--- src/rtl/plc_pkg.sv ---
// -----------------------------------------------------------------------------
// plc_pkg
// Shared definitions for the multi-mode pump controller:
//   - controller state encoding (localparams plus the enum built on them)
//   - level-zone encoding for the one-hot {H, M, L} zone register
//   - small helpers that classify states
// No ports; imported by multi_mode_pump_plc and plc_watchdog.
// -----------------------------------------------------------------------------
package plc_pkg;

  // Controller state encoding.
  localparam int STATE_W = 3;

  localparam logic [STATE_W-1:0] ST_FILL          = 3'd0;
  localparam logic [STATE_W-1:0] ST_DRAIN         = 3'd1;
  localparam logic [STATE_W-1:0] ST_DEAD_TO_DRAIN = 3'd2;
  localparam logic [STATE_W-1:0] ST_DEAD_TO_FILL  = 3'd3;
  localparam logic [STATE_W-1:0] ST_FAULT         = 3'd4;

  typedef enum logic [STATE_W-1:0] {
    FILL          = ST_FILL,
    DRAIN         = ST_DRAIN,
    DEAD_TO_DRAIN = ST_DEAD_TO_DRAIN,
    DEAD_TO_FILL  = ST_DEAD_TO_FILL,
    FAULT         = ST_FAULT
  } plc_state_e;

  // Level-zone encoding, bit order {H, M, L}.
  localparam int ZONE_W = 3;

  localparam logic [ZONE_W-1:0] ZONE_L = 3'b001;
  localparam logic [ZONE_W-1:0] ZONE_M = 3'b010;
  localparam logic [ZONE_W-1:0] ZONE_H = 3'b100;

  // Both-pumps-off dwell states.
  function automatic logic is_dead(input plc_state_e s);
    return (s == DEAD_TO_DRAIN) || (s == DEAD_TO_FILL);
  endfunction

  // States in which a pump runs and run_cnt advances.
  function automatic logic is_running(input plc_state_e s);
    return (s == FILL) || (s == DRAIN);
  endfunction

endpackage

--- src/rtl/plc_watchdog.sv ---
// -----------------------------------------------------------------------------
// plc_watchdog
// Counts cycles since the last kick. Reports expiry once WDOG_CYC cycles have
// passed without a kick. A kick in the expiry cycle wins, so expired is never
// raised in a cycle that carries a kick.
//
// Ports
//   CLK100MHZ  in   clock, rising edge
//   rst        in   synchronous active-high reset (counter cleared)
//   kick       in   restart the interval (a valid level sample)
//   expired    out  combinational: interval elapsed and no kick this cycle
// -----------------------------------------------------------------------------
module plc_watchdog
  import plc_pkg::*;
#(
  parameter int WDOG_CYC = 1024
) (
  input  logic CLK100MHZ,
  input  logic rst,
  input  logic kick,
  output logic expired
);

  localparam int CNT_W = (WDOG_CYC > 1) ? $clog2(WDOG_CYC) : 1;
  localparam logic [CNT_W-1:0] CNT_LAST = CNT_W'(WDOG_CYC - 1);
  localparam logic [CNT_W-1:0] CNT_ONE  = CNT_W'(1);

  logic [CNT_W-1:0] cnt_q, cnt_d;

  // After the last kick the counter climbs to WDOG_CYC-1 and parks there;
  // the next kick-free edge is the WDOG_CYC-th and trips the fault.
  always_comb begin
    cnt_d = cnt_q;
    if (kick) begin
      cnt_d = '0;
    end else if (cnt_q != CNT_LAST) begin
      cnt_d = cnt_q + CNT_ONE;
    end
  end

  always_ff @(posedge CLK100MHZ) begin
    if (rst) begin
      cnt_q <= '0;
    end else begin
      cnt_q <= cnt_d;
    end
  end

  assign expired = !kick && (cnt_q == CNT_LAST);

endmodule

--- src/rtl/multi_mode_pump_plc.sv ---
// -----------------------------------------------------------------------------
// multi_mode_pump_plc
// Tank level controller driving a fill pump and a drain pump with hysteresis,
// a minimum drain run time, a both-off dead time on every direction change,
// sample plausibility checking and a sample watchdog.
//
// Handshake: water_lvl is taken only in a cycle with lvl_valid=1; there is no
// back-pressure. A valid sample above LVL_MAX is not stored and forces FAULT.
// All control decisions use the stored sample lvl_q, so a sample accepted at
// edge k first influences state and pump outputs at edge k+1.
//
// Legal parameters: LOW_TH < MID_TH < HIGH_TH <= LVL_MAX < 2**LVL_W,
// DEAD_CYC >= 1.
//
// Ports
//   CLK100MHZ            in   clock, rising edge
//   rst                  in   synchronous active-high reset
//   water_lvl[LVL_W]     in   level sample
//   lvl_valid            in   water_lvl valid this cycle
//   fault_clr            in   fault acknowledge (only honoured in FAULT)
//   pump1_ctrl           out  fill pump
//   pump2_ctrl           out  drain pump
//   L / M / H            out  one-hot level zone of lvl_q
//   water_trend          out  1 = filling, 0 = draining
//   fault                out  controller in FAULT
//   water_lvl_indicator  out  last accepted sample (lvl_q)
// -----------------------------------------------------------------------------
module multi_mode_pump_plc
  import plc_pkg::*;
#(
  parameter int LVL_W    = 8,
  parameter int LOW_TH   = 20,
  parameter int MID_TH   = 50,
  parameter int HIGH_TH  = 90,
  parameter int LVL_MAX  = 100,
  parameter int DEAD_CYC = 4,
  parameter int MIN_RUN  = 16,
  parameter int WDOG_CYC = 1024
) (
  input  logic             CLK100MHZ,
  input  logic             rst,
  input  logic [LVL_W-1:0] water_lvl,
  input  logic             lvl_valid,
  input  logic             fault_clr,
  output logic             pump1_ctrl,
  output logic             pump2_ctrl,
  output logic             L,
  output logic             M,
  output logic             H,
  output logic             water_trend,
  output logic             fault,
  output logic [LVL_W-1:0] water_lvl_indicator
);

  // Thresholds at sample width so every comparison is unsigned LVL_W bits.
  localparam logic [LVL_W-1:0] LOW_V  = LVL_W'(LOW_TH);
  localparam logic [LVL_W-1:0] MID_V  = LVL_W'(MID_TH);
  localparam logic [LVL_W-1:0] HIGH_V = LVL_W'(HIGH_TH);
  localparam logic [LVL_W-1:0] MAX_V  = LVL_W'(LVL_MAX);

  localparam int DEAD_W = $clog2(DEAD_CYC + 1);
  localparam int RUN_W  = (MIN_RUN > 0) ? $clog2(MIN_RUN + 1) : 1;

  localparam logic [DEAD_W-1:0] DEAD_LAST = DEAD_W'(DEAD_CYC - 1);
  localparam logic [DEAD_W-1:0] DEAD_ONE  = DEAD_W'(1);
  localparam logic [RUN_W-1:0]  RUN_SAT   = RUN_W'(MIN_RUN);
  localparam logic [RUN_W-1:0]  RUN_ONE   = RUN_W'(1);

  plc_state_e        state_q, state_d;
  logic [DEAD_W-1:0] dead_cnt_q, dead_cnt_d;
  logic [RUN_W-1:0]  run_cnt_q, run_cnt_d;
  logic [LVL_W-1:0]  lvl_q, lvl_d;
  logic [ZONE_W-1:0] zone_q, zone_d;
  logic              pump1_q, pump1_d;
  logic              pump2_q, pump2_d;
  logic              fault_q, fault_d;
  logic              trend_q, trend_d;

  logic wdog_expired;
  logic sample_bad;
  logic fault_ev;
  logic dead_done;
  logic run_done;
  logic low_hit;

  plc_watchdog #(
    .WDOG_CYC (WDOG_CYC)
  ) u_wdog (
    .CLK100MHZ (CLK100MHZ),
    .rst       (rst),
    .kick      (lvl_valid),
    .expired   (wdog_expired)
  );

  assign sample_bad = lvl_valid && (water_lvl > MAX_V);
  assign fault_ev   = sample_bad || wdog_expired;
  assign dead_done  = (dead_cnt_q == DEAD_LAST);
  assign run_done   = (run_cnt_q >= RUN_SAT);
  // An empty tank must start refilling without waiting out MIN_RUN.
  assign low_hit    = (lvl_q <= LOW_V) && (run_done || (lvl_q == '0));

  // ---------------------------------------------------------------------------
  // Next-state logic. Fault entry overrides every other transition.
  // ---------------------------------------------------------------------------
  always_comb begin
    state_d = state_q;
    if (fault_ev) begin
      state_d = FAULT;
    end else begin
      case (state_q)
        FILL: begin
          // Overflow safety: reverse immediately, no minimum run time.
          if (lvl_q >= HIGH_V) state_d = DEAD_TO_DRAIN;
        end
        DRAIN: begin
          if (low_hit) state_d = DEAD_TO_FILL;
        end
        DEAD_TO_DRAIN: begin
          if (dead_done) state_d = DRAIN;
        end
        DEAD_TO_FILL: begin
          if (dead_done) state_d = FILL;
        end
        FAULT: begin
          // fault_ev is already false here, so the watchdog is not expired.
          if (fault_clr) state_d = DEAD_TO_FILL;
        end
        default: state_d = FAULT;
      endcase
    end
  end

  // ---------------------------------------------------------------------------
  // Counters. Both restart from 0 on any state change, so entering a dead
  // state or a running state always begins a fresh count.
  // ---------------------------------------------------------------------------
  always_comb begin
    dead_cnt_d = '0;
    if ((state_d == state_q) && is_dead(state_q)) begin
      dead_cnt_d = dead_cnt_q + DEAD_ONE;
    end
  end

  always_comb begin
    run_cnt_d = '0;
    if ((state_d == state_q) && is_running(state_q)) begin
      run_cnt_d = run_done ? run_cnt_q : (run_cnt_q + RUN_ONE);
    end
  end

  // ---------------------------------------------------------------------------
  // Sample register and zone decode.
  // ---------------------------------------------------------------------------
  always_comb begin
    lvl_d = lvl_q;
    if (lvl_valid && !sample_bad) begin
      lvl_d = water_lvl;
    end
  end

  always_comb begin
    zone_d = ZONE_L;
    if (lvl_q >= HIGH_V) begin
      zone_d = ZONE_H;
    end else if (lvl_q >= MID_V) begin
      zone_d = ZONE_M;
    end
  end

  // ---------------------------------------------------------------------------
  // Outputs registered from the next state so they change at the same edge
  // as the state itself.
  // ---------------------------------------------------------------------------
  always_comb begin
    pump1_d = (state_d == FILL);
    pump2_d = (state_d == DRAIN);
    fault_d = (state_d == FAULT);
    trend_d = trend_q;
    case (state_d)
      FILL, DEAD_TO_FILL:   trend_d = 1'b1;
      DRAIN, DEAD_TO_DRAIN: trend_d = 1'b0;
      default:              trend_d = trend_q;
    endcase
  end

  always_ff @(posedge CLK100MHZ) begin
    if (rst) begin
      state_q    <= DEAD_TO_FILL;
      dead_cnt_q <= '0;
      run_cnt_q  <= '0;
      lvl_q      <= '0;
      zone_q     <= ZONE_L;
      pump1_q    <= 1'b0;
      pump2_q    <= 1'b0;
      fault_q    <= 1'b0;
      trend_q    <= 1'b1;
    end else begin
      state_q    <= state_d;
      dead_cnt_q <= dead_cnt_d;
      run_cnt_q  <= run_cnt_d;
      lvl_q      <= lvl_d;
      zone_q     <= zone_d;
      pump1_q    <= pump1_d;
      pump2_q    <= pump2_d;
      fault_q    <= fault_d;
      trend_q    <= trend_d;
    end
  end

  assign pump1_ctrl          = pump1_q;
  assign pump2_ctrl          = pump2_q;
  assign L                   = zone_q[0];
  assign M                   = zone_q[1];
  assign H                   = zone_q[2];
  assign water_trend         = trend_q;
  assign fault               = fault_q;
  assign water_lvl_indicator = lvl_q;

endmodule

--- config.mk ---
export PLATFORM = ihp-sg13g2
export DESIGN_NAME = multi_mode_pump_plc
export DESIGN_NICKNAME = d
export VERILOG_FILES = /design/src/rtl/plc_pkg.sv /design/src/rtl/plc_watchdog.sv /design/src/rtl/multi_mode_pump_plc.sv
export SDC_FILE = /design/constraint.sdc
export NUM_CORES = 1
export LEC_CHECK = 0
export BUFFER_PORTS_ARGS = -buffer_cell sg13g2_buf_2
export CAP_MARGIN = 15
export CORE_ASPECT_RATIO = 0.75
export CORE_UTILIZATION = 36
export CTS_CLUSTER_DIAMETER = 120
export DETAILED_ROUTE_END_ITERATION = 6
export PLACE_DENSITY = 0.56
export SLEW_MARGIN = 30
export SYNTH_ARGS = -nofsm -noshare
export SYNTH_HDL_FRONTEND = slang
export SYNTH_SLANG_ARGS = --single-unit
--- constraint.sdc ---
create_clock -name CLK100MHZ -period 2 [get_ports CLK100MHZ]
set_input_delay 0.4 -clock CLK100MHZ [delete_from_list [all_inputs] [get_ports CLK100MHZ]]
set_output_delay 0.4 -clock CLK100MHZ [all_outputs]
set_load 0.005 [all_outputs]
After elaboration in Yosys (flattened, before gate mapping):

Cells that the tools add are included.

* bits in registers: 36
* bits of input ports: 12
* output and inout port bits: 15
* word-level logic and storage cells: 65

* $add $sub $neg: 3
* $lt $le $gt $ge: 5
* eq/ne operators: 12
* multiplexer cells: 10
* bitwise operators: 2
* reductions and logical operators: 22

Operators with widths (count)
* 3-bit two-way mux: 7
* 3-bit by 2-bit equality test with 1-bit output (second input constant): 5
* 3-bit one-hot mux with 5 select lines: 1
* 2-bit OR reduction: 6
* 10-bit by 1-bit adder with 10-bit output (second input constant): 1
* 10-bit equality test (second input constant): 1
* 10-bit != test (second input constant): 1
* 8-bit by 6-bit >= comparator with 1-bit output (second input constant): 1
* 8-bit by 7-bit >= comparator with 1-bit output (second input constant): 1
* 8-bit by 7-bit > comparator with 1-bit output (second input constant): 1
* 8-bit by 5-bit <= comparator with 1-bit output (second input constant): 1
* 8-bit logical NOT: 1
* 3-bit by 1-bit equality test with 1-bit output (second input constant): 2
* 3-bit equality test (second input constant): 2
* 1-bit logical AND: 6
* 3-bit logical NOT: 2
* 5-bit by 1-bit adder with 5-bit output (second input constant): 1
* 5-bit >= comparator (second input constant): 1
* 1-bit logical OR: 4
* 3-bit by 1-bit adder with 3-bit output (second input constant): 1
* 3-bit equality test: 1
* 1-bit logical NOT: 2
* 2-bit two-way mux: 1
* 1-bit inverter: 2
* other kinds (2): 2

Longest topological paths before layout:

Gate-level depths: netlist (run 1).

* depth in word-level cells: 10
* depth in mapped cells: 7
* gate-level depth less buffers: 6

Modules after synthesis:

From an unflattened synthesis (run 1), not the netlist that was laid out.

* cells, all modules: 183
* area total of the unflattened synthesis: 3206.0 sq um

By module, submodules not included
* multi_mode_pump_plc: times used 1, cells an instance 126, area an instance 2275.3 sq um, seq. area each 1224.7 sq um
* plc_watchdog: times used 1, cells an instance 57, area an instance 930.8 sq um, seq. area each 489.9 sq um

Worst setup path after synthesis (run 1):

Ideal clock, no wire load.

* path type: input to register
* start point: in water_lvl[0]
* end point: reg run_cnt_q[0]
* data arrival time: 1107 ps
* path slack: 764 ps
* stages: 6
* cells stage by stage: o21ai_1 > a21oi_1 > nand2b_1 > a21oi_1 > nand3_1 > nor3_2

* longest elaborated chain between the ends: 8

Ends and longest elaborated chain
* start: declaration: line multi_mode_pump_plc.sv:42 `input logic [LVL_W-1:0] water_lvl,`
* 8-bit by 7-bit > comparator with 1-bit output: line multi_mode_pump_plc.sv:95 `assign sample_bad = lvl_valid && (water_lvl > MAX_V);`
* 1-bit logical AND: line multi_mode_pump_plc.sv:95
* 1-bit logical OR: line multi_mode_pump_plc.sv:96 `assign fault_ev = sample_bad || wdog_expired;`
* 3-bit two-way mux: line multi_mode_pump_plc.sv:107 `if (fault_ev) begin`
* 3-bit equality test: line multi_mode_pump_plc.sv:146 `if ((state_d == state_q) && is_running(state_q)) begin`
* 1-bit logical AND: line multi_mode_pump_plc.sv:146
* 1-bit inverter (no source line)
* 2-bit OR reduction (no source line)
* end signal: assignment: line multi_mode_pump_plc.sv:200 `run_cnt_q <= run_cnt_d;`
* end: declaration: line multi_mode_pump_plc.sv:71 `logic [RUN_W-1:0] run_cnt_q, run_cnt_d;`

Every way passes these cells.
A chain may end at the register's enable or synchronous reset.

==> impl_results.md, run 1 <==
* Placement row count at 20
* Worst Reg2Reg Path Length in Cells at 7
* DIE HEIGHT at 115 µm
* Comb power frac at 6.9%
* Setup TNS at 0 ns
* Synth area leader: dfrbpq_1
* Post-DP HPWL at 3730 µm
* CP required at 2.10 ns
* Total Wirelength at 4830 µm
* Net Switching at 234 µW
* Internal power at 1.18 mW
* Via Count at 1261
* Status: complete, no violations
* GP Congestion at 0.465
* Max-slew violations at 0
* Warnings, synthesis at 1
* Root Buffer Master: buf_4
* Post-Syn Area at 3060 µm²
* Diodes inserted at 0
* Core area at 8020 µm²
* Worst Path Buf+Inv at 1
* Setup repair bufs after CTS at 0
* Slew HR at 87.1%
* Clock Latency Late Sink at 0.23 ns
* TritonCTS clock tree: built
* Die area at 16300 µm²
* Largest fanout on the critical path at 8
* TAP cells at 0
* Placed insts at 237
* Max Clock Freq at 714 MHz
* CTS Buf Count at 9
* Total grt overflow at 0
* Crit-path max cell delay at 0.32 ns
* Final instance area at 3700 µm²
* Reg power frac at 69.0%
* Cells after synthesis at 177
* WP depth at 7
* Horiz. Die Dim at 142 µm
* Lkg Pwr at 281 nW
* Final nets at 260
* Startpoint Class: flop
* Placed instance area at 3540 µm²
* WHS at 0.293 ns
* Worst Hold Depth at 1
* Setup-failing EPs final at 0
* PostCTS Resize Cnt at 0
* Final Hold Viols at 0
* Worst path arrival time at 1.50 ns
* CTS sink cnt at 35
* Endpoint class of the critical path: flop
* CP Class: reg2reg
* Delay-heaviest family, CP: simple AND/OR/NAND/NOR gates
* Synth-to-layout area growth at 20.7%
* Worst path slowest cell: nand3_1
* Avg Cell Area, Syn at 17.3 µm²
* PortBufs at 26
* Worst path cell trace: buf_1, nor2_1, nand4_1, nor2_1, a221oi_1, nand3_1, nor3_2
* Sequential-to-total area share from yosys stat at 56.0%
* PD cells at 384 nW/µm²
* Period Utilization, post-route at 70.0%
* Most frequent CP cell: nor2_1
* H-tree depth at 3
* Maximum vdd drop at 4.65 mV
* Filler instances at 497
* Finished Layout Cells at 251
* CTS clk-pin slew, worst paths at 0.04 ns
* Post-DR wirelength/cell at 19.2 µm
* Initial core utilization at 38.2%
* Clk network pwr share at 24.1%
* Tightest Hold Check Type: reg2reg
* Min Tclk post-route at 1.40 ns
* TritonRoute pass-1 iters at 4
* Io pins at 27
* Antenna Nets Post-Route at 0
* Antenna violations before repair at 0
* Net Sw Frac at 16.5%
* Seq cells post-synth at 35
* Total GRT Usage at 4.63%
* RSZ-0062 raised after global routing: no
* Clock Skew at 0.00632 ns
* # DRC at 0
* Iteration-0 DRC Markers at 47
* Max-fanout violation count at 0
* Vias in the first global route at 1339
* Number of vias per cell at 5.02
* Largest net degree at the start of global routing at 9
* MaxCap Viol Count at 0
* Slew @ Worst Pin at 0.324 ns
* Ratio of cells with drive above 1 in the final layout at 15.9%
* Largest cells by area after synthesis: dfrbpq_1, nor2_1, nor2b_1
* Hold_buf cts at 0
* Final core occ at 46.1%
* First-pass GRT wire length at 7810 µm
* Clock Path Buffers at 2
* Post-synthesis cell type count at 29
* Top-area cell type share of the netlist area at 56.0%
[per-stage QoR]
step                      power (mW)  setup WS, ns
after floorplan                 1.05         0.764
after global placement          1.09         0.544
after detailed placement        1.09         0.496
after CTS                       1.43         0.558
after global routing            1.48         0.392
final                           1.42         0.599
[state kept, by name, summed over array words and instances (netlist names)]
| signal | flops |
|---|---|
| dead_cnt_q | 3 |
| fault | 1 |
| pump1_ctrl | 1 |
| pump2_ctrl | 1 |
| run_cnt_q | 5 |
| state_q | 2 |
| u_wdog.cnt_q | 10 |
| water_lvl_indicator | 8 |
| water_trend | 1 |
| zone_q | 3 |
[Yosys cell counts]
cell / instances
buf_4: 1
nor2_2: 1
nand2_1: 10
xor2_1: 6
and2_1: 2
o21ai_1: 11
dfrbpq_1: 35
nand3_1: 6
and4_2: 1
nand2_2: 1
mux2_2: 1
and3_1: 1
or2_1: 3
nor2_1: 26
mux2_1: 5
tiehi: 1
nor3_1: 9
a21o_1: 3
a221oi_1: 2
nor2b_1: 12
nand3b_1: 1
a22oi_1: 1
a21oi_1: 7
xnor2_1: 6
buf_1: 3
nand4_1: 4
nand2b_1: 3
nor3_2: 1
inv_1: 14
[power by group through the flow]
stage / clock (mW) / combinational, mW / sequential [mW]
global route: 0.393 / 0.112 / 0.979
finish: 0.342 / 0.0978 / 0.978
floorplan: 0 / 0.0659 / 0.987
CTS: 0.356 / 0.0988 / 0.978
detailed placement: 0 / 0.0981 / 0.989
global placement: 0 / 0.0979 / 0.989
[kinds of logic (layout without fill, tap and decap cells)]
| kind of cell | after synthesis | count (layout) | synth area share (%) |
|---|---|---|---|
| AO/OA/AOI/OAI | 24 | 24 | 7.88 |
| multiplexers | 6 | 6 | 3.61 |
| XOR/XNOR | 12 | 12 | 5.69 |
| flip-flops | 35 | 35 | 56.0 |
| other | 1 | 35 | 0.237 |
| buffers and inverters | 18 | 58 | 3.67 |
| AND/OR/NAND/NOR | 81 | 81 | 22.9 |
[area by class of cell]
| type | instances | area (µm²) | area share, % |
|---|---|---|---|
| Clock buffer | 9 | 131 | 3.53 |
| Clock inverter | 5 | 27.2 | 0.736 |
| Inverter | 14 | 76.2 | 2.06 |
| Multi-Input combinational cell | 123 | 1230 | 33.2 |
| Sequential cell | 35 | 1710 | 46.4 |
| Tie cell | 35 | 254 | 6.87 |
| Timing Repair Buffer | 30 | 265 | 7.17 |
[metal layers]
layer	up-vias	wire, µm	GRT usage (%)
Metal5	-	0	0
Metal1	728	-	-
Metal4	0	16	0
Metal3	5	2330	8.40
Metal2	528	2490	10.3
[worst paths after layout]
| path | start | end | slack [ns] |
|---|---|---|---|
| worst max-delay path | fault | run_cnt_q[0] | 0.60 |
| worst min-delay path | dead_cnt_q[2] | dead_cnt_q[2] | 0.29 |
| worst max register to register | fault | run_cnt_q[0] | 0.60 |
| worst min register to register | dead_cnt_q[2] | dead_cnt_q[2] | 0.29 |
[layout by cell type, fill, tap and decap left out]
master	count
xor2_1	6
nand2b_1	3
inv_1	19
mux2_2	1
nand3b_1	1
nor3_1	9
nand2_2	1
a22oi_1	1
or2_1	3
nand4_1	4
a21o_1	3
nor2_2	1
xnor2_1	6
o21ai_1	11
buf_1	4
mux2_1	5
and4_2	1
nand2_1	10
and3_1	1
nor2b_1	12
a221oi_1	2
buf_4	9
buf_2	26
nor3_2	1
dfrbpq_1	35
tiehi	35
a21oi_1	7
and2_1	2
nand3_1	6
nor2_1	26
No activity file was read; power rests on OpenSTA's default activity.
==> run 2, diff against run 1 <==
--- a/config.mk
+++ b/config.mk
@@ -11,7 +11,7 @@
 export CORE_UTILIZATION = 36
 export CTS_CLUSTER_DIAMETER = 120
 export DETAILED_ROUTE_END_ITERATION = 6
-export PLACE_DENSITY = 0.56
+export PLACE_DENSITY = 0.58
 export SLEW_MARGIN = 30
 export SYNTH_ARGS = -nofsm -noshare
 export SYNTH_HDL_FRONTEND = slang
==> constraint.sdc (replaced) <==
create_clock -name CLK100MHZ -period 1.2 [get_ports CLK100MHZ]
set_input_delay 0.24 -clock CLK100MHZ [delete_from_list [all_inputs] [get_ports CLK100MHZ]]
set_output_delay 0.24 -clock CLK100MHZ [all_outputs]
set_load 0.005 [all_outputs]
==> impl_results.md, run 2 (synthesis results as in run 1) <==
* Status: complete, no violations
* Min Tclk post-route at 1.10 ns
* Root Buffer Master: buf_4
* TritonRoute pass-1 iters at 4
* Metal2 Use GR at 10.7%
* Setup TNS at 0 ns
* Antenna Nets Post-Route at 0
* H-tree depth at 3
* Total grt overflow at 0
* Number of vias per cell at 4.96
* # DRC at 0
* CTS sink cnt at 35
* Total GRT Usage at 4.77%
* Worst path arrival time at 1.19 ns
* Endpoint class of the critical path: flop
* PortBufs at 26
* Io pins at 27
* Period Utilization, post-route at 91.3%
* Largest net degree at the start of global routing at 9
* TritonCTS clock tree: built
* CP required at 1.29 ns
* Pre-CTS setup slack at -0.0262 ns
* Sequential cell area at 1720 µm²
* MaxCap Viol Count at 0
* Largest fanout on the critical path at 3
* Setup-failing EPs final at 0
* Final nets at 278
* Vias in the first global route at 1476
* Die area at 16300 µm²
* Setup ws final at 0.104 ns
* DIE HEIGHT at 115 µm
* Slew HR at 90.7%
* Clock Latency Late Sink at 0.22 ns
* Post-DP HPWL at 3920 µm
* Startpoint Class: flop
* TAP cells at 0
* Via Count at 1335
* Most common cell after layout, fill and taps aside: tiehi
* Top reg by flops: u_wdog.cnt_q
* Maximum vdd drop at 4.92 mV
* Max FFs per register at 10
* Tightest Hold Check Type: in2reg
* Ratio of cells with drive above 1 in the final layout at 18.2%
* Placement row count at 20
* Max Clock Freq at 913 MHz
* Post-DR wirelength/cell at 18.5 µm
* Hold_buf cts at 0
* CP Class: reg2reg
* GRT Max-Usage Layer: Metal2
* Core area at 8020 µm²
* Max-slew violations at 0
* Final Hold Viols at 0
* Clock Path Buffers at 2
* Tot Pwr at 2.38 mW
* Lkg Pwr at 272 nW
* Clock Skew at 0.00595 ns
* Initial core utilization at 38.2%
* Placed instance area at 3670 µm²
* PD cells at 615 nW/µm²
* Total Wirelength at 4980 µm
* Horiz. Die Dim at 142 µm
* Iteration-0 DRC Markers at 54
* First-pass GRT wire length at 8230 µm
* RSZ-0062 raised after global routing: no
* Antenna violations before repair at 0
* Commonest non-fill, non-tap cells in the layout: tiehi, dfrbpq_1, buf_2
* Slew @ Worst Pin at 0.232 ns
* Final instance area at 3870 µm²
* Metal3 usage at 8.64%
* GP Congestion at 0.467
* Diodes inserted at 0
* Filler instances at 488
* CTS clk-pin slew, worst paths at 0.04 ns
* CTS Buf Count at 9
* Synth-to-layout area growth at 26.3%
* Max-fanout violation count at 0
* Multi-input gate area at 1240 µm²
* Metal4 usage at 0%
-- run 2: final cells by class --
type | instances | share of cell area [%]
Clock inverter | 5 | 0.704
Timing Repair Buffer | 48 | 10.7
Sequential cell | 35 | 44.5
Multi-Input combinational cell | 123 | 32.1
Clock buffer | 9 | 3.38
Inverter | 14 | 2.02
Tie cell | 35 | 6.57
-- run 2: critical path: stages, from the launching register on --
cell	delay, ns
dfrbpq_1	0.21
nand3b_1	0.11
and2_1	0.10
a21o_1	0.11
a221oi_1	0.11
buf_2	0.14
nand2_1	0.09
nor3_2	0.10
-- run 2: routing by layer --
metal / up-vias / wire (µm)
Metal2: 564 / 2510
Metal3: 7 / 2440
Metal5: - / 0
Metal4: 0 / 20
Metal1: 764 / -
-- run 2: stage by stage --
stage	hold slack [ns]	utilization [%]	cells
floorplan	0.268	-	211
global placement	0.287	45.8	253
detailed placement	0.283	45.8	253
CTS	0.184	47.8	267
global route	0.183	48.2	269
finish	0.194	48.2	269
-- run 2: worst paths after layout --
check / from / end / slack [ns] / depth (start not counted)
hold reg to reg: dead_cnt_q[0] / dead_cnt_q[0] / 0.27 / 1
setup / recovery: dead_cnt_q[1] / pump1_ctrl / 0.10 / 7
setup reg to reg: dead_cnt_q[1] / pump1_ctrl / 0.10 / 7
hold / removal: rst / water_lvl_indicator[0] / 0.19 / 2
-- run 2: what timing repair did --
action	CTS	global route
endpoints found under the setup margin	0	15
resized for setup	0	7
setup buffers	0	2
-- run 2: power breakdown --
part | internal [mW] | total, mW | switching, mW
Combinational | 0.0874 | 0.182 | 0.0942
Sequential | 1.61 | 1.63 | 0.0175
Clock | 0.287 | 0.565 | 0.278
==> run 3, diff against run 2 <==
--- a/config.mk
+++ b/config.mk
@@ -11,7 +11,7 @@
 export CORE_UTILIZATION = 36
 export CTS_CLUSTER_DIAMETER = 120
 export DETAILED_ROUTE_END_ITERATION = 6
-export PLACE_DENSITY = 0.58
+export PLACE_DENSITY = 0.56
 export SLEW_MARGIN = 30
 export SYNTH_ARGS = -nofsm -noshare
 export SYNTH_HDL_FRONTEND = slang
==> constraint.sdc (replaced) <==
create_clock -name CLK100MHZ -period 1.3 [get_ports CLK100MHZ]
set_input_delay 0.26 -clock CLK100MHZ [delete_from_list [all_inputs] [get_ports CLK100MHZ]]
set_output_delay 0.26 -clock CLK100MHZ [all_outputs]
set_load 0.005 [all_outputs]
==> impl_results.md, run 3 (synthesis results as in run 1) <==
* Startpoint Class: flop
* Total grt overflow at 0
* Lkg Pwr at 277 nW
* R2r setup slk at 0.13 ns
* PD cells at 580 nW/µm²
* TritonCTS clock tree: built
* Post-DR wirelength/cell at 18.7 µm
* Net Switching at 358 µW
* Largest fanout on the critical path at 6
* Die area at 16300 µm²
* Reg power frac at 68.9%
* Placed insts at 245
* Maximum vdd drop at 3.38 mV
* Antenna Nets Post-Route at 0
* Worst path slowest cell: dfrbpq_1
* Tightest Hold Check Type: in2reg
* Largest net degree at the start of global routing at 9
* Finished Layout Cells at 259
* Number of vias per cell at 4.92
* Clock Path Buffers at 2
* Final Hold Viols at 0
* Max-slew violations at 0
* Core area at 8020 µm²
* Antenna violations before repair at 0
* Period Utilization, post-route at 89.8%
* Worst Reg2Reg Path Length in Cells at 7
* Total Wirelength at 4850 µm
* Hold_buf cts at 0
* Diodes inserted at 0
* Net Sw Frac at 16.4%
* Via Count at 1275
* Worst Hold Depth at 2
* Final core occ at 46.9%
* MaxCap Viol Count at 0
* DIE HEIGHT at 115 µm
* CTS clk-pin slew, worst paths at 0.04 ns
* RR Endpoint: pump1_ctrl
* Total GRT Usage at 4.64%
* Slew @ Worst Pin at 0.303 ns
* Initial core utilization at 38.2%
* Vias in the first global route at 1360
* Clock Latency Late Sink at 0.23 ns
* Min-Delay Endpoint: water_lvl_indicator[6]
* Max FFs per register at 10
* Ratio of cells with drive above 1 in the final layout at 16.2%
* Status: complete, no violations
* Hold Startpoint: rst
* Reg2reg start: water_lvl_indicator[4]
* Clock Skew at 0.00726 ns
* TritonRoute pass-1 iters at 4
* Endpoint class of the critical path: flop
* Internal power at 1.83 mW
* Worst path cell trace: nand2_2, o21ai_1, a21o_1, a221oi_1, buf_1, nand2_1, nor3_1
* TAP cells at 0
* Tot Pwr at 2.18 mW
* Slew HR at 87.9%
* Pre-CTS setup slack at 0.0691 ns
* Synth-to-layout area growth at 22.9%
* Setup ws final at 0.133 ns
* Commonest non-fill, non-tap cells in the layout: dfrbpq_1, tiehi, buf_2
* Placement row count at 20
* Max-fanout violation count at 0
* Post-DP HPWL at 3800 µm
* Worst Path Buf+Inv at 1
* Clk network pwr share at 24.0%
* CP Class: reg2reg
* PortBufs at 26
* Horiz. Die Dim at 142 µm
* Setup-failing EPs final at 0
* Max Clock Freq at 857 MHz
* Comb power frac at 7.1%
* Root Buffer Master: buf_4
* CTS sink cnt at 35
* CTS Buf Count at 9
* Top reg by flops: u_wdog.cnt_q
* # DRC at 0
* Worst path arrival time at 1.25 ns
* Min Tclk post-route at 1.17 ns
* Iteration-0 DRC Markers at 45
* CP required at 1.39 ns
* GP Congestion at 0.468
* First-pass GRT wire length at 7930 µm
* Crit-path max cell delay at 0.23 ns
* RSZ-0062 raised after global routing: no
* Setup TNS at 0 ns
* H-tree depth at 3
* Delay-heaviest family, CP: compound AO/OA/AOI/OAI gates
* Io pins at 27
* Final nets at 268
==> run 3: how the worst max path moves through the flow <==
stage,from,end,slack [ns],cells after the start
finish,water_lvl_indicator[4],pump1_ctrl,0.13,7
CTS,u_wdog.cnt_q[3],run_cnt_q[0],0.08,7
detailed placement,water_lvl[0],run_cnt_q[0],0.07,8
global placement,water_lvl[0],run_cnt_q[0],0.08,8
floorplan,water_lvl_indicator[1],run_cnt_q[0],0.12,6
global route,dead_cnt_q[0],water_trend,0.004,7
==> run 3: power by group through the flow <==
| stage | logic (mW) | clock network (mW) | registers (mW) |
|---|---|---|---|
| 6_report | 0.154 | 0.524 | 1.51 |
| 5_1_grt | 0.176 | 0.595 | 1.51 |
| 2_1_floorplan | 0.101 | 0 | 1.52 |
| 3_5_place_dp | 0.154 | 0 | 1.52 |
| 4_1_cts | 0.156 | 0.551 | 1.51 |
| 3_3_place_gp | 0.155 | 0 | 1.52 |
==> run 3: repair_timing <==
action / 4_1_cts / 5_1_grt
setup buffers: 0 / 0
setup endpoints to repair: 0 / 5
gates resized for setup: 0 / 1
==> run 3: area by class of cell <==
cell class	instances	area [µm²]
Clock buffer	9	131
Multi-Input combinational cell	123	1240
Fill cell	491	4260
Clock inverter	5	27.2
Inverter	14	76.2
Timing Repair Buffer	38	325
Sequential cell	35	1710
Tie cell	35	254
==> run 3: worst reg2reg max path, stage by stage, from the launching register on <==
cell and delay, ns:
dfrbpq_1 0.23, nand2_2 0.06, o21ai_1 0.07, a21o_1 0.15
a221oi_1 0.19, buf_1 0.14, nand2_1 0.08, nor3_1 0.11
==> run 3: layer usage <==
| metal | vias to the layer above | global-route usage (%) | routed length (µm) |
|---|---|---|---|
| Metal3 | 4 | 7.65 | 2280 |
| Metal1 | 738 | - | - |
| Metal5 | - | 0 | 0 |
| Metal4 | 0 | 0 | 31 |
| Metal2 | 533 | 11.4 | 2530 |
==> run 3: stage by stage <==
stage	hold slack [ns]	cell area [µm²]
floorplan	0.268	3310
global placement	0.281	3600
detailed placement	0.283	3600
CTS	0.204	3760
global route	0.203	3760
finish	0.210	3760
